`config.mk`:
```
export PLATFORM = asap7
export DESIGN_NAME = ddr_burst_splitter_flat
export DESIGN_NICKNAME = d
export VERILOG_FILES = /design/src/rtl/ddr_burst_splitter_pkg.sv /design/src/rtl/ddr_burst_splitter_if.sv /design/src/rtl/ddr_burst_splitter_calc.sv /design/src/rtl/ddr_burst_splitter.sv /design/src/flat_wrapper.sv
export SDC_FILE = /design/constraint.sdc
export NUM_CORES = 1
export LEC_CHECK = 0
export BUFFER_PORTS_ARGS = -buffer_cell BUFx3_ASAP7_75t_R
export CAP_MARGIN = 20
export CORE_MARGIN = 1
export CORE_UTILIZATION = 27
export CORNER = TC
export CTS_CLUSTER_DIAMETER = 8
export DETAILED_ROUTE_END_ITERATION = 10
export GPL_TIMING_DRIVEN = 0
export PLACE_DENSITY = 0.6
export SLEW_MARGIN = 20
export SYNTH_ARGS = -nofsm -noshare
export SYNTH_HDL_FRONTEND = slang
export SYNTH_SLANG_ARGS = --single-unit
```
`constraint.sdc`:
```
# times in ps, capacitances in fF
create_clock -name core_clk -period 475 [get_ports core_clk]
set_clock_uncertainty 20 [all_clocks]
set_input_delay 142.5 -clock core_clk [delete_from_list [all_inputs] [get_ports core_clk]]
set_output_delay 142.5 -clock core_clk [all_outputs]
set_load 2 [all_outputs]
```
`src/rtl/ddr_burst_splitter_pkg.sv`:
```
// Shared configuration for the DDR1 front-end: address geometry helpers,
// burst limits and the splitter state encoding.
package ddr_cfg_pkg;

  // Longest burst the controller accepts, in beats.
  localparam int MAX_BURST = 256;

  // Width of the beats-remaining counter (a request holds at most 4096 beats).
  localparam int REM_BITS = 13;

  // Width of the client length field (beats minus one).
  localparam int LEN_BITS = 12;

  typedef enum logic [2:0] {
    ST_IDLE,
    ST_CALC,
    ST_ISSUE,
    ST_WDATA,
    ST_WRESP,
    ST_RDATA,
    ST_DONE
  } split_state_t;

  // Byte address width for a given DRAM geometry and data width level.
  function automatic int addr_width(input int ba_bits, input int row_bits,
                                    input int col_bits, input int dq_level);
    return ba_bits + row_bits + col_bits + dq_level - 1;
  endfunction

  // Number of data beats in one DRAM row.
  function automatic int beats_per_row(input int col_bits);
    return 1 << (col_bits - 1);
  endfunction

endpackage

```
`src/rtl/ddr_burst_splitter_if.sv`:
```
// Client and controller signal bundle for the burst splitter. The slave
// modport is the splitter's view, the master modport is the view of the
// surrounding client plus controller.
interface ddr_burst_splitter_if #(
  parameter int BA_BITS  = 2,
  parameter int ROW_BITS = 13,
  parameter int COL_BITS = 11,
  parameter int DQ_LEVEL = 1
);
  import ddr_cfg_pkg::*;

  localparam int A = addr_width(BA_BITS, ROW_BITS, COL_BITS, DQ_LEVEL);
  localparam int D = 8 << DQ_LEVEL;

  // Client command port
  logic                cmd_valid;
  logic                cmd_ready;
  logic                cmd_write;
  logic [A-1:0]        cmd_addr;
  logic [LEN_BITS-1:0] cmd_len;
  logic                cmd_done;

  // Client write data
  logic         s_wvalid;
  logic         s_wready;
  logic [D-1:0] s_wdata;

  // Client read data
  logic         s_rvalid;
  logic         s_rready;
  logic         s_rlast;
  logic [D-1:0] s_rdata;

  // Controller write address / data / response
  logic         awvalid;
  logic         awready;
  logic [A-1:0] awaddr;
  logic [7:0]   awlen;
  logic         wvalid;
  logic         wready;
  logic         wlast;
  logic [D-1:0] wdata;
  logic         bvalid;
  logic         bready;

  // Controller read address / data
  logic         arvalid;
  logic         arready;
  logic [A-1:0] araddr;
  logic [7:0]   arlen;
  logic         rvalid;
  logic         rready;
  logic         rlast;
  logic [D-1:0] rdata;

  modport slave (
    input  cmd_valid, cmd_write, cmd_addr, cmd_len,
    output cmd_ready, cmd_done,
    input  s_wvalid, s_wdata,
    output s_wready,
    input  s_rready,
    output s_rvalid, s_rlast, s_rdata,
    output awvalid, awaddr, awlen,
    input  awready,
    output wvalid, wlast, wdata,
    input  wready,
    input  bvalid,
    output bready,
    output arvalid, araddr, arlen,
    input  arready,
    input  rvalid, rlast, rdata,
    output rready
  );

  modport master (
    output cmd_valid, cmd_write, cmd_addr, cmd_len,
    input  cmd_ready, cmd_done,
    output s_wvalid, s_wdata,
    input  s_wready,
    output s_rready,
    input  s_rvalid, s_rlast, s_rdata,
    input  awvalid, awaddr, awlen,
    output awready,
    input  wvalid, wlast, wdata,
    output wready,
    output bvalid,
    input  bready,
    input  arvalid, araddr, arlen,
    output arready,
    output rvalid, rlast, rdata,
    input  rready
  );

endinterface

```
`src/rtl/ddr_burst_splitter_calc.sv`:
```
// Sub-burst length calculator: the next burst is the smallest of the beats
// still owed, the controller's burst limit and the beats left in the row.
module ddr_split_calc
  import ddr_cfg_pkg::*;
#(
  parameter int COL_BITS = 11,
  parameter int DQ_LEVEL = 1,
  parameter int A        = 26
) (
  input  logic [A-1:0]        addr,
  input  logic [REM_BITS-1:0] remaining,
  output logic [8:0]          n,
  output logic [7:0]          len_m1
);

  localparam int BC_BITS = COL_BITS - 1;
  localparam int W       = (COL_BITS > REM_BITS) ? COL_BITS + 1 : REM_BITS + 1;

  logic [BC_BITS-1:0] bc;
  logic [W-1:0]       room;
  logic [W-1:0]       lim;
  logic               unused_addr_bits;

  // Only the beat-column bits matter; bank, row and sub-beat bits are ignored.
  assign bc               = addr[COL_BITS+DQ_LEVEL-2 : DQ_LEVEL];
  assign unused_addr_bits = ^addr;

  // Three-way minimum; a zero remaining count never reaches this block.
  always_comb begin
    room = W'(beats_per_row(COL_BITS)) - W'(bc);
    lim  = W'(remaining);
    if (W'(MAX_BURST) < lim) begin
      lim = W'(MAX_BURST);
    end
    if (room < lim) begin
      lim = room;
    end
    n      = 9'(lim);
    len_m1 = 8'(lim - W'(1));
  end

endmodule

```
`src/rtl/ddr_burst_splitter.sv`:
```
// Front-end that cuts long client read/write requests into controller
// bursts of at most 256 beats that never cross a DRAM row. One sub-burst is
// outstanding at a time; data is passed straight through in both directions.
module ddr_burst_splitter
  import ddr_cfg_pkg::*;
#(
  parameter int BA_BITS  = 2,
  parameter int ROW_BITS = 13,
  parameter int COL_BITS = 11,
  parameter int DQ_LEVEL = 1
) (
  input logic            core_clk,
  input logic            core_clk_rstn,
  ddr_burst_splitter_if.slave bus
);

  localparam int A = addr_width(BA_BITS, ROW_BITS, COL_BITS, DQ_LEVEL);

  split_state_t        state;
  split_state_t        state_next;

  logic                is_write;
  logic [A-1:0]        cur_addr;
  logic [REM_BITS-1:0] remaining;
  logic [8:0]          n_q;
  logic [7:0]          len_q;
  logic [7:0]          beat_cnt;

  logic [8:0]          n_calc;
  logic [7:0]          len_calc;

  logic                last_sub;
  logic                w_hs;
  logic                r_hs;
  logic [A-1:0]        next_addr;
  logic [REM_BITS-1:0] next_remaining;

  ddr_split_calc #(
    .COL_BITS (COL_BITS),
    .DQ_LEVEL (DQ_LEVEL),
    .A        (A)
  ) u_calc (
    .addr      (cur_addr),
    .remaining (remaining),
    .n         (n_calc),
    .len_m1    (len_calc)
  );

  // The current sub-burst is the final one when it covers everything left.
  assign last_sub       = (remaining == REM_BITS'(n_q));
  assign w_hs           = (state == ST_WDATA) && bus.s_wvalid && bus.wready;
  assign r_hs           = (state == ST_RDATA) && bus.rvalid && bus.s_rready;
  assign next_addr      = cur_addr + (A'(n_q) << DQ_LEVEL);
  assign next_remaining = remaining - REM_BITS'(n_q);

  // State register; reset drops any transfer in flight straight back to idle.
  always_ff @(posedge core_clk or negedge core_clk_rstn) begin
    if (!core_clk_rstn) begin
      state <= ST_IDLE;
    end else begin
      state <= state_next;
    end
  end

  // Next-state and all outputs; every output is zero unless its state drives it.
  always_comb begin
    state_next   = state;
    bus.cmd_ready = 1'b0;
    bus.cmd_done  = 1'b0;
    bus.s_wready  = 1'b0;
    bus.s_rvalid  = 1'b0;
    bus.s_rlast   = 1'b0;
    bus.s_rdata   = '0;
    bus.awvalid   = 1'b0;
    bus.awaddr    = '0;
    bus.awlen     = '0;
    bus.wvalid    = 1'b0;
    bus.wlast     = 1'b0;
    bus.wdata     = '0;
    bus.bready    = 1'b0;
    bus.arvalid   = 1'b0;
    bus.araddr    = '0;
    bus.arlen     = '0;
    bus.rready    = 1'b0;

    case (state)
      ST_IDLE: begin
        bus.cmd_ready = 1'b1;
        if (bus.cmd_valid) begin
          state_next = ST_CALC;
        end
      end

      ST_CALC: begin
        state_next = ST_ISSUE;
      end

      ST_ISSUE: begin
        if (is_write) begin
          bus.awvalid = 1'b1;
          bus.awaddr  = cur_addr;
          bus.awlen   = len_q;
          if (bus.awready) begin
            state_next = ST_WDATA;
          end
        end else begin
          bus.arvalid = 1'b1;
          bus.araddr  = cur_addr;
          bus.arlen   = len_q;
          if (bus.arready) begin
            state_next = ST_RDATA;
          end
        end
      end

      ST_WDATA: begin
        bus.wvalid   = bus.s_wvalid;
        bus.s_wready = bus.wready;
        bus.wdata    = bus.s_wdata;
        bus.wlast    = (beat_cnt == len_q);
        if (w_hs && (beat_cnt == len_q)) begin
          state_next = ST_WRESP;
        end
      end

      ST_WRESP: begin
        bus.bready = 1'b1;
        if (bus.bvalid) begin
          state_next = last_sub ? ST_DONE : ST_CALC;
        end
      end

      ST_RDATA: begin
        bus.s_rvalid = bus.rvalid;
        bus.rready   = bus.s_rready;
        bus.s_rdata  = bus.rdata;
        bus.s_rlast  = bus.rlast && last_sub;
        if (r_hs && bus.rlast) begin
          state_next = last_sub ? ST_DONE : ST_CALC;
        end
      end

      ST_DONE: begin
        bus.cmd_done = 1'b1;
        state_next   = ST_IDLE;
      end

      default: begin
        state_next = ST_IDLE;
      end
    endcase
  end

  // Request bookkeeping: latch the command, size each sub-burst, count beats
  // and advance address/remaining once a sub-burst has fully completed.
  always_ff @(posedge core_clk or negedge core_clk_rstn) begin
    if (!core_clk_rstn) begin
      is_write  <= 1'b0;
      cur_addr  <= '0;
      remaining <= '0;
      n_q       <= '0;
      len_q     <= '0;
      beat_cnt  <= '0;
    end else begin
      case (state)
        ST_IDLE: begin
          if (bus.cmd_valid) begin
            is_write  <= bus.cmd_write;
            cur_addr  <= bus.cmd_addr & ~A'((1 << DQ_LEVEL) - 1);
            remaining <= {1'b0, bus.cmd_len} + REM_BITS'(1);
          end
        end

        ST_CALC: begin
          n_q   <= n_calc;
          len_q <= len_calc;
        end

        ST_ISSUE: begin
          beat_cnt <= '0;
        end

        ST_WDATA: begin
          if (w_hs) begin
            beat_cnt <= beat_cnt + 8'd1;
          end
        end

        ST_WRESP: begin
          if (bus.bvalid) begin
            cur_addr  <= next_addr;
            remaining <= next_remaining;
          end
        end

        ST_RDATA: begin
          if (r_hs && bus.rlast) begin
            cur_addr  <= next_addr;
            remaining <= next_remaining;
          end
        end

        default: begin
        end
      endcase
    end
  end

endmodule

```
`src/flat_wrapper.sv`:
```
// flat-port wrapper written by rule: the top's interface ports become plain ports
module ddr_burst_splitter_flat import ddr_cfg_pkg::*;
#(
  parameter int BA_BITS  = 2,
  parameter int ROW_BITS = 13,
  parameter int COL_BITS = 11,
  parameter int DQ_LEVEL = 1
)
  (core_clk, core_clk_rstn, bus_cmd_valid, bus_cmd_write, bus_cmd_addr, bus_cmd_len, bus_cmd_ready, bus_cmd_done, bus_s_wvalid, bus_s_wdata, bus_s_wready, bus_s_rready, bus_s_rvalid, bus_s_rlast, bus_s_rdata, bus_awvalid, bus_awaddr, bus_awlen, bus_awready, bus_wvalid, bus_wlast, bus_wdata, bus_wready, bus_bvalid, bus_bready, bus_arvalid, bus_araddr, bus_arlen, bus_arready, bus_rvalid, bus_rlast, bus_rdata, bus_rready);
  ddr_burst_splitter_if #(.BA_BITS(BA_BITS), .ROW_BITS(ROW_BITS), .COL_BITS(COL_BITS), .DQ_LEVEL(DQ_LEVEL)) bus_i ();
  input logic core_clk;
  input logic core_clk_rstn;
  input wire logic [$bits(bus_i.cmd_valid)-1:0] bus_cmd_valid;
  input wire logic [$bits(bus_i.cmd_write)-1:0] bus_cmd_write;
  input wire logic [$bits(bus_i.cmd_addr)-1:0] bus_cmd_addr;
  input wire logic [$bits(bus_i.cmd_len)-1:0] bus_cmd_len;
  output wire logic [$bits(bus_i.cmd_ready)-1:0] bus_cmd_ready;
  output wire logic [$bits(bus_i.cmd_done)-1:0] bus_cmd_done;
  input wire logic [$bits(bus_i.s_wvalid)-1:0] bus_s_wvalid;
  input wire logic [$bits(bus_i.s_wdata)-1:0] bus_s_wdata;
  output wire logic [$bits(bus_i.s_wready)-1:0] bus_s_wready;
  input wire logic [$bits(bus_i.s_rready)-1:0] bus_s_rready;
  output wire logic [$bits(bus_i.s_rvalid)-1:0] bus_s_rvalid;
  output wire logic [$bits(bus_i.s_rlast)-1:0] bus_s_rlast;
  output wire logic [$bits(bus_i.s_rdata)-1:0] bus_s_rdata;
  output wire logic [$bits(bus_i.awvalid)-1:0] bus_awvalid;
  output wire logic [$bits(bus_i.awaddr)-1:0] bus_awaddr;
  output wire logic [$bits(bus_i.awlen)-1:0] bus_awlen;
  input wire logic [$bits(bus_i.awready)-1:0] bus_awready;
  output wire logic [$bits(bus_i.wvalid)-1:0] bus_wvalid;
  output wire logic [$bits(bus_i.wlast)-1:0] bus_wlast;
  output wire logic [$bits(bus_i.wdata)-1:0] bus_wdata;
  input wire logic [$bits(bus_i.wready)-1:0] bus_wready;
  input wire logic [$bits(bus_i.bvalid)-1:0] bus_bvalid;
  output wire logic [$bits(bus_i.bready)-1:0] bus_bready;
  output wire logic [$bits(bus_i.arvalid)-1:0] bus_arvalid;
  output wire logic [$bits(bus_i.araddr)-1:0] bus_araddr;
  output wire logic [$bits(bus_i.arlen)-1:0] bus_arlen;
  input wire logic [$bits(bus_i.arready)-1:0] bus_arready;
  input wire logic [$bits(bus_i.rvalid)-1:0] bus_rvalid;
  input wire logic [$bits(bus_i.rlast)-1:0] bus_rlast;
  input wire logic [$bits(bus_i.rdata)-1:0] bus_rdata;
  output wire logic [$bits(bus_i.rready)-1:0] bus_rready;
  assign bus_i.cmd_valid = bus_cmd_valid;
  assign bus_i.cmd_write = bus_cmd_write;
  assign bus_i.cmd_addr = bus_cmd_addr;
  assign bus_i.cmd_len = bus_cmd_len;
  assign bus_cmd_ready = bus_i.cmd_ready;
  assign bus_cmd_done = bus_i.cmd_done;
  assign bus_i.s_wvalid = bus_s_wvalid;
  assign bus_i.s_wdata = bus_s_wdata;
  assign bus_s_wready = bus_i.s_wready;
  assign bus_i.s_rready = bus_s_rready;
  assign bus_s_rvalid = bus_i.s_rvalid;
  assign bus_s_rlast = bus_i.s_rlast;
  assign bus_s_rdata = bus_i.s_rdata;
  assign bus_awvalid = bus_i.awvalid;
  assign bus_awaddr = bus_i.awaddr;
  assign bus_awlen = bus_i.awlen;
  assign bus_i.awready = bus_awready;
  assign bus_wvalid = bus_i.wvalid;
  assign bus_wlast = bus_i.wlast;
  assign bus_wdata = bus_i.wdata;
  assign bus_i.wready = bus_wready;
  assign bus_i.bvalid = bus_bvalid;
  assign bus_bready = bus_i.bready;
  assign bus_arvalid = bus_i.arvalid;
  assign bus_araddr = bus_i.araddr;
  assign bus_arlen = bus_i.arlen;
  assign bus_i.arready = bus_arready;
  assign bus_i.rvalid = bus_rvalid;
  assign bus_i.rlast = bus_rlast;
  assign bus_i.rdata = bus_rdata;
  assign bus_rready = bus_i.rready;
  ddr_burst_splitter #(.BA_BITS(BA_BITS), .ROW_BITS(ROW_BITS), .COL_BITS(COL_BITS), .DQ_LEVEL(DQ_LEVEL)) u_core (.core_clk(core_clk), .core_clk_rstn(core_clk_rstn), .bus(bus_i));
endmodule
```
**Word level (Yosys, flattened, before mapping)**

Cells that the tools add are included.

- Reduce and logical (&&, ||, !) cells: 14
- Order comparisons: 2
- Add/subtract/negate cells: 6
- Mux-type cells: 44
- Eq/ne operators: 15

Operators by type and width:

| cell | number |
|---|---|
| $mux 26 | 7 |
| $pmux 26 s3 | 1 |
| $mux 13 | 4 |
| $mux 8 | 5 |
| $pmux 13 s3 | 1 |
| $mux 16 | 2 |
| $add 26x10->26 | 1 |
| $mux 3 | 8 |
| $pmux 3 s6 | 1 |
| $pmux 8 s2 | 1 |
| $lt 14x13->1 | 1 |
| $add 12x1->13 const B | 1 |
| $eq 13x9->1 | 1 |
| $lt 9x13->1 const A | 1 |
| $mux 1 | 13 |
| $sub 13x9->13 | 1 |
| $sub 11x10->12 const A | 1 |
| $eq 3x3->1 const B | 3 |
| $mux 9 | 1 |
| $add 8x1->8 const B | 1 |
| $eq 8x8->1 | 1 |
| $ne 2x2->1 const B | 4 |
| $sub 8x1->8 const B | 1 |
| $logic_and 1x1->1 | 7 |
| other kinds (11) | 13 |

- Register bits after elaboration: 68
- Logic and storage cells: 88

**Depth between registers and ports, before layout**

Gate-level depths: netlist (run 1).

- Depth in word-level cells: 6
- Gate-level depth with buffers: 17
- Gate-level depth less buffers: 17

**Hierarchy**

Synthesis (run 1) repeated with hierarchy kept, for this count alone.

- Cells, all modules: 822
- Area total of the unflattened synthesis: 99.377 sq um

Modules (own cells, without submodules):

| module | area an instance (sq um) | times used | seq. area each (sq um) | cells an instance |
|---|---|---|---|---|
| ddr_burst_splitter | 87.028 | 1 | 25.398 | 705 |
| ddr_split_calc | 12.349 | 1 | 0.000 | 117 |

**Worst setup path before layout (run 1)**

Ideal clock, no wire load.

- Path kind: reg2reg
- Start point: reg u_core.n_q[0]
- End point: reg u_core.remaining[12]
- Buffers on the path: 0
- Required time: 434.5 ps
- Slack: -52.5 ps
- Library setup time: 20.5 ps
- Stages on the path, launching flop included: 18
- Arrival: 487.0 ps
- Path through: DFFASRHQNx1 -> INVx1 -> AND2x2 -> FAx1 -> INVx1 -> FAx1 -> INVx1 -> FAx1 -> INVx1 -> FAx1 -> MAJx2 -> MAJx2 -> MAJx2 -> MAJx2 -> NOR2x1 -> AND3x1 -> AO33x2 -> AO22x1

- Cells in the longest elaborated chain, start to end: 3
- Elaborated cells between the ends (all ways): 4

Ends and longest elaborated chain:

| item | RTL line | RTL |
|---|---|---|
| start: declaration | ddr_burst_splitter.sv:25 | `logic [8:0] n_q;` |
| start signal: assignment | ddr_burst_splitter.sv:175 | `n_q <= n_calc;` |
| $sub 13x9->13 * | ddr_burst_splitter.sv:54 | `assign next_remaining = remaining - REM_BITS'(n_q);` |
| $mux 13, on equally long branches | ddr_burst_splitter.sv:197, ddr_burst_splitter.sv:190 |  |
| $pmux 13 s3 * | ddr_burst_splitter.sv:165 | `case (state)` |
| end signal: assignment | ddr_burst_splitter.sv:170 | `remaining <= {1'b0, bus.cmd_len} + REM_BITS'(1);` |
| end signal: assignment | ddr_burst_splitter.sv:192 | `remaining <= next_remaining;` |
| end signal: assignment | ddr_burst_splitter.sv:199 | `remaining <= next_remaining;` |
| end: declaration | ddr_burst_splitter.sv:24 | `logic [REM_BITS-1:0] remaining;` |

Every way passes the cells marked *; elsewhere a longest branch is shown, timed or not. The select of a mux whose other input is x is not followed.
A chain may end at the register's enable or synchronous reset.

**Worst setup path after layout (run 1)**

Ends and elaborated chain as after synthesis.

==> summary.md, run 1 <==
| Metric | Value |
|---|---|
| Outcome | complete, but fails checks |
| Failing checks | setup timing |
| GP Congestion | between 0.5 and 0.6 |
| Final setup vio count | 19 |
| Post-synth top area cell | DFFASRHQNx1 |
| Crit-path slowest cell | DFFASRHQNx1 |
| PortBufs | around 190 |
| Most used DFF post-synth | DFFASRHQNx1 |
| PD cells | 15,700 nW/um2 |
| First-pass DRT Iterations | 4 |
| Compound-Gate Fraction of Synth Area | 23.8% |
| CTS buffer count | 9 |
| Post-DR vias/cell | 6.98 |
| Commonest non-fill, non-tap cell in the layout | BUFx3 |
| Flop and latch count out of synthesis | between 60 and 70 |
| Main combinational cell family by area after synthesis | simple AND/OR/NAND/NOR gates |
| Max Cap Viol | 0 |
| Cell Area, Placed | approximately 120 um2 |
| Adder-Cell Fraction of Synth Area | under 10% |
| Worst hold path type | in2async |
| Worst-Margin Slew | approximately 70 ps |
| Fmax | ~1900 MHz |
| Clk sinks | between 60 and 70 |
| First-pass GRT wire length | 4240 um |
| Final WL | between 2000 and 3000 um |
| Post-Syn Instances | 745 |
| N_diodes | 0 |
| Vias in the first global route | around 7,600 |
| Initial core utilization | around 27% |
| Final net count | roughly 1,100 |
| GRT Total Usage | 8.28% |
| Crit path capture type | register |
| Clock-pin slew on the worst setup and hold paths | 25 ps |
| Area contributors post-synth | DFFASRHQNx1 (27%), XNOR2x2 (6.2%), AO21x1 (6.1%), NOR2x1 (5.8%), AND3x1 (5.7%) |
| Layout cell share with drive strength beyond 1 | between 40% and 50% |
| Final Slew Violations | 0 |
| DIE AREA | around 420 um2 |
| RSZ-0062 raised after global routing | yes |
| CP peak stage delay | between 70 and 80 ps |
| CP Data Arrival Time | approximately 560 ps |
| Post-CTS Hold Fix Bufs | 0 |
| Die X | a little over 20 um |
| Number of synthesis warnings | 1 |
| Clock period minus worst slack | around 530 ps |
| Crit path kind | reg2reg |
| # rows | 68 |
| Crit share post-route | 111% |
| CTS HTree Levels | 3 |
| IO Pins | ~190 |
| Hpwl dp | between 2000 and 2500 um |
| Global route overflow | 0 |
| CTS tree | done |
| CTS Buffer Depth | 2 |
| Die H | just over 20 um |
| Number of fill cells | ~1,800 |
| Largest net degree at the start of global routing | 68 |
| Avg Synthesized Cell Area | ~0.12 um2 |
| Critical path data required time | a little over 500 ps |
| Avg WL per Cell | roughly 2.4 um |
| # DRC | 0 |
| Cell variety after synth | 46 |
| Xor and xnor fraction of the mapped netlist area | about 8% |
| Mapped Area | around 92 um2 |
| CP startpoint kind | register |
| Area delta synth->final | 34.7% |
| Highest-count cells in the layout ignoring fill and taps | BUFx3 (231), DFFASRHQNx1 (67), TIEHIx1 (67) |
| Initial drt markers | roughly 160 |
| Pleak | 112 nW |
| Max VDD drop | ~3000 uV |
| Post-synthesis async set-or-reset flop share | 100% |
| Placeable Area | 339 um2 |
| Simple-gate portion of the synthesized area | between 20 and 30% |
| Root Driver | BUFx4 |
| Slew Limit Headroom | roughly 78% |
| Synth top area share | a little over a quarter |
| Final hold vios | 0 |
| Worst-path fanout max | 3 |
| Finished layout cell area | 125 um2 |
| ANT nets after route | 0 |
| Sequential share of the synthesized area | 27.5% |
| CP cell instances | INVx1 > AND2x2 > FAx1 > INVx1 > FAx1 > INVx1 > FAx1 > INVx1 > FAx1 > MAJx2 > MAJx2 > MAJx2 > MAJx2 > NOR2x2 > AND3x1 > AO33x2 > AO22x1 |
| Final design utilization | around 37% |
| Via count | 8,367 |
| Clk Latency, worst-skew pair | 66 ps |
| Setup ws final | -51.2 ps |
## where the power goes
part	total, mW	internal [mW]	switching (mW)
sequential	0.365	0.279	0.0858
combinational	1.46	0.733	0.728
clock	0.132	0.0631	0.0687
## final timing paths
path | slack, ps | endpoint | depth (start not counted) | from
max | -51 | u_core.remaining[12] | 17 | u_core.n_q[0]
min | 44 | u_core.state[0] | 1 | core_clk_rstn
max reg2reg | -51 | u_core.remaining[12] | 17 | u_core.n_q[0]
min reg2reg | 53 | u_core.n_q[1] | 1 | u_core.n_q[1]
max in group asynchronous | 301 | u_core.cur_addr[7] | 3 | core_clk_rstn
min in group core_clk | 53 | u_core.n_q[1] | 1 | u_core.n_q[1]
## logic make-up (layout without fill, tap and decap cells)
| group | after synthesis | in the layout |
|---|---|---|
| other | 2 | 69 |
| buffers and inverters | 123 | 374 |
| adder cells (fa/ha/maj) | 21 | 21 |
| XOR/XNOR | 46 | 46 |
| AND/OR/NAND/NOR | 287 | 287 |
| AO/OA/AOI/OAI | 199 | 199 |
| flip-flops | 67 | 67 |
## layout make-up
class	count	area (um2)	share of cell area [%]
Buffer	61	6.63	5.33
Clock inverter	4	0.365	0.293
Inverter	62	2.80	2.25
Clock buffer	12	1.50	1.21
Sequential cell	67	25.4	20.4
Tie cell	69	3.02	2.42
Tap cell	136	3.97	3.18
Timing Repair Buffer	235	21.4	17.2
Multi-Input combinational cell	553	59.5	47.8
## what timing repair did
| action | in CTS | in global routing |
|---|---|---|
| gates cloned | 0 | 1 |
| pin swaps | 25 | 21 |
| setup buffers | 28 | 16 |
| gates resized for setup | 43 | 16 |
| endpoints found under the setup margin | 105 | 111 |
## flip-flops by register name (all words and copies together), names as in the netlist
| register | cells |
|---|---|
| u_core.beat_cnt | 8 |
| u_core.cur_addr | 25 |
| u_core.is_write | 1 |
| u_core.len_q | 8 |
| u_core.n_q | 9 |
| u_core.remaining | 13 |
| u_core.state | 3 |
## layer usage
layer  vias to the layer above  GRT usage (%)  wire [um]
M5                           0           2.50        110
M1                        3102              -          -
M4                         122           2.42        309
M6                           0              0          0
M3                         583           16.2       1370
M7                           -              0          0
M2                        4560           19.3       1110
## synth_stat cells, drive strengths merged, types with 2 or more instances
| master | number |
|---|---|
| AO21 | 65 |
| OA21 | 29 |
| OA22 | 3 |
| MAJ | 14 |
| AO32 | 5 |
| AO221 | 3 |
| OR5 | 2 |
| AND3 | 60 |
| OAI21 | 19 |
| XNOR2 | 36 |
| OR3 | 21 |
| AOI22 | 4 |
| NOR2 | 61 |
| AOI211 | 3 |
| OR4 | 7 |
| XOR2 | 10 |
| OR2 | 5 |
| BUF | 61 |
| OAI22 | 3 |
| AND4 | 18 |
| AO22 | 15 |
| FA | 7 |
| NAND2 | 48 |
| OA211 | 28 |
| INV | 62 |
| DFFASRHQN | 67 |
| AOI21 | 17 |
| NAND3 | 8 |
| AND2 | 55 |
## through the flow
step / worst slack (ps) / instances / hold slack (ps) / power (mW) / setup TNS [ps]
global placement: -79.8 / 1137 / 52.0 / 1.69 / -476
CTS: -46.9 / 1181 / 51.1 / 1.91 / -261
floorplan: -46.6 / 812 / 45.4 / 1.44 / -119
finish: -51.2 / 1199 / 43.9 / 1.96 / -295
global route: -60.2 / 1199 / 40.0 / 2.03 / -502
detailed placement: -80.3 / 1137 / 51.5 / 1.69 / -471
## worst max-delay path: cells and delay by family, from the launching register on
| kind | cells | cell delay (ps) |
|---|---|---|
| compound gates | 2 | 55 |
| fa+ha+maj | 8 | 213 |
| buf+inv | 4 | 79 |
| flops | 1 | 72 |
| simple gates | 3 | 69 |
Power figures use the tool's default switching activity.
==> run 2, diff against run 1 <==
Settings changed: CELL_PAD_IN_SITES_DETAIL_PLACEMENT from default to 0, CELL_PAD_IN_SITES_GLOBAL_PLACEMENT from default to 2, PLACE_DENSITY 0.6 to 0.79.
Clock period 475 ps to 540 ps, I/O delays scaled along.
==> run 2 against run 1 <==
  * The flow now finishes without violations
  * Clock power shrank 6%
  * Setup slack gained 63 ps
  * Hold slack gained 9.0 ps
  * Largest cell class unchanged
  * Routed wire length grew 2.1%
  * Total power shrank 16%
  * Via count shrank 1.7%
  * Sequential share of layout area grew 0.75 points
  * Count of clock-buffer cells in the layout grew 1
  * Sequential power shrank 9.6%
  * Critical path depth is the same
==> summary.md, run 2 (synthesis results as in run 1) <==
| Metric | Value |
|---|---|
| Hold Path Stages | 1 |
| Crit-path slowest cell | DFFASRHQNx1 |
| Highest-count cells in the layout ignoring fill and taps | BUFx3 (206), DFFASRHQNx1 (67), TIEHIx1 (67) |
| PD cells | 13,800 nW/um2 (-12%) |
| Worst hold start | u_core.n_q[1] |
| CP startpoint kind | register |
| Fmax | 1890 MHz (-0.30%) |
| # DRC | 0 (unchanged) |
| Pleak | 103 nW (-7.7%) |
| CTS HTree Levels | 3 (unchanged) |
| Top reg by flops | u_core.cur_addr |
| ANT nets after route | 0 (unchanged) |
| CTS Buffer Depth | 2 (unchanged) |
| Flop-to-flop setup slack | 12 ps (+63 ps) |
| Area delta synth->final | 29.9% |
| First-pass GRT wire length | 4340 um (+2.3%) |
| Worst-path fanout max | 4 (+1) |
| # rows | 68 (unchanged) |
| Final Non-Filler Cells | 1,167 (-2.7%) |
| Cell Area, Placed | 116 um2 (about the same) |
| CTS buffer count | 9 (unchanged) |
| Initial drt markers | 236 (+50%) |
| Crit path capture type | register |
| Clk sinks | 67 (unchanged) |
| Worst hold path type | reg2reg |
| Max reg flops | 25 (unchanged) |
| Via count | 8,228 (-1.7%) |
| FF+latch area | 25.4 um2 (unchanged) |
| Number of fill cells | 1,774 (+1.3%) |
| Hold path endpoint | u_core.n_q[1] |
| CP Data Arrival Time | 570 ps (+15 ps) |
| Placeable Area | 339 um2 (unchanged) |
| Slew Limit Headroom | 74.2% (-3.3 points) |
| CP peak stage delay | 64 ps (-8 ps) |
| Placement Setup Slack | -20.9 ps (+59.5 ps) |
| RSZ-0062 raised after global routing | yes |
| Die H | 20.5 um (unchanged) |
| Area taken by multi-input logic gates | 59.3 um2 (-0.37%) |
| First-pass DRT Iterations | 4 (unchanged) |
| Avg WL per Cell | 2.53 um (+4.9%) |
| Root Driver | BUFx4 |
| Setup ws final | 12.2 ps (+63.4 ps) |
| CTS tree | done |
| Largest net degree at the start of global routing | 68 (unchanged) |
| Clock-pin slew on the worst setup and hold paths | 28 ps (+4 ps) |
| Finished layout cell area | 120 um2 (-3.6%) |
| Outcome | complete, no violations |
| Clk Latency, worst-skew pair | 67 ps (+2 ps) |
| Max VDD drop | 2260 uV (-25%) |
| Hpwl dp | 2270 um (+2.1%) |
| RR Endpoint | u_core.remaining[12] |
| Global route overflow | 0 (unchanged) |
| GRT Total Usage | 8.49% (+0.21 points) |
| Max Cap Viol | 0 (unchanged) |
| Commonest non-fill, non-tap cell in the layout | BUFx3 |
| Final net count | 1,115 (-2.8%) |
| Crit share post-route | 97.7% (-13 points) |
| Post-CTS Hold Fix Bufs | 0 (unchanged) |
| IO Pins | 193 (unchanged) |
| Placed instance count | 1,137 (unchanged) |
| Layout cell share with drive strength beyond 1 | 46.0% (-2.7 points) |
| Final setup vio count | 0 (-19) |
| N_diodes | 0 (unchanged) |
| Final Slew Violations | 0 (unchanged) |
| Final hold vios | 0 (unchanged) |
| Largest regs | u_core.cur_addr (25), u_core.remaining (13), u_core.n_q (9) |
| Crit path kind | reg2reg |
| Clock period minus worst slack | 528 ps (+1.58 ps) |
| PortBufs | 189 (unchanged) |
| Final WL | 2960 um (+2.1%) |
| CP delay by family, top | adder cells |
| Overall power | 1.65 mW (-16%) |
| Post-DR vias/cell | 7.05 (+1.0%) |
| GP Congestion | 0.567 (-0.26%) |
| RR Startpoint | u_core.remaining[0] |
| CP cell instances | BUFx6f > AND2x4 > FAx1 > INVx1 > FAx1 > INVx1 > FAx1 > INVx1 > FAx1 > MAJx2 > MAJx2 > MAJx2 > MAJx2 > NOR2x2 > AND3x4 > AO33x2 > AO22x1 |
| Initial core utilization | 27.3% (unchanged) |
| Critical path data required time | 583 ps (+79 ps) |
| Worst-Margin Slew | 82.6 ps (+10.7 ps) |
| Worst Setup SP | u_core.remaining[0] |
| FF-to-FF path depth | 17 (unchanged) |
| Final design utilization | 35.4% (-1.3 points) |
| Vias in the first global route | 7,458 (-2.2%) |
| Worst Path Buf+Inv | 4 (unchanged) |
| DIE AREA | 420 um2 (unchanged) |
| Die X | 20.5 um (unchanged) |
==> run 2: cell count changes in the layout (fill, tap and decap cells not counted), sizes merged <==
cell,change
INV,-1
BUF,-31
==> run 2: stage by stage <==
step                      hold WS, ps  setup TNS [ps]
after floorplan                  42.8               0
after global placement           49.5           -29.6
after detailed placement         49.6           -32.1
after CTS                        51.7               0
after global routing             55.3           -7.68
final                            52.9               0
==> run 2: how the worst max path moves through the flow <==
stage                                end  cells past startpoint
CTS                        bus_araddr[9]                      6
finish              u_core.remaining[12]                     17
detailed placement  u_core.remaining[12]                     17
floorplan           u_core.remaining[12]                     17
global placement    u_core.remaining[12]                     17
global route        u_core.remaining[12]                     17
==> run 2: report_power, final <==
part	leakage, nW	switching (mW)	total (mW)	internal [mW]
Combinational	88.9	0.614	1.20	0.586
Clock	2.58	0.0629	0.124	0.0613
Sequential	11.7	0.0844	0.330	0.245
==> run 2: worst reg2reg max path, delay by kind of cell (launching register included) <==
kind	cells	stage delay, ps
buf+inv	4	84
flops	1	64
compound gates	2	64
simple gates	3	67
fa+ha+maj	8	226
==> run 2: area by class of cell <==
class                      count  share of cell area [%]
sequential                    67                    21.1
tap                          136                    3.30
clock inverter                 3                   0.267
buffer                        61                    4.56
clock buffer                  13                    1.40
inverter                      62                    2.28
multi-input combinational    553                    49.4
timing repair buffer         203                    15.2
tie                           69                    2.51
==> run 2: repair_timing <==
item | in CTS | in global routing
endpoints found under the setup margin | 43 | 44
resized for setup | 9 | 7
setup buffers | 3 | 9
pin swaps | 2 | 7
==> run 2: layer usage <==
metal  GRT usage (%)  vias up  routed length, um
M7                 0        -                  0
M6                 0        0                  0
M5              2.17        2                 96
M4              2.29      106                276
M3              16.5      524               1370
M2              20.3     4558               1210
M1                 -     3038                  -
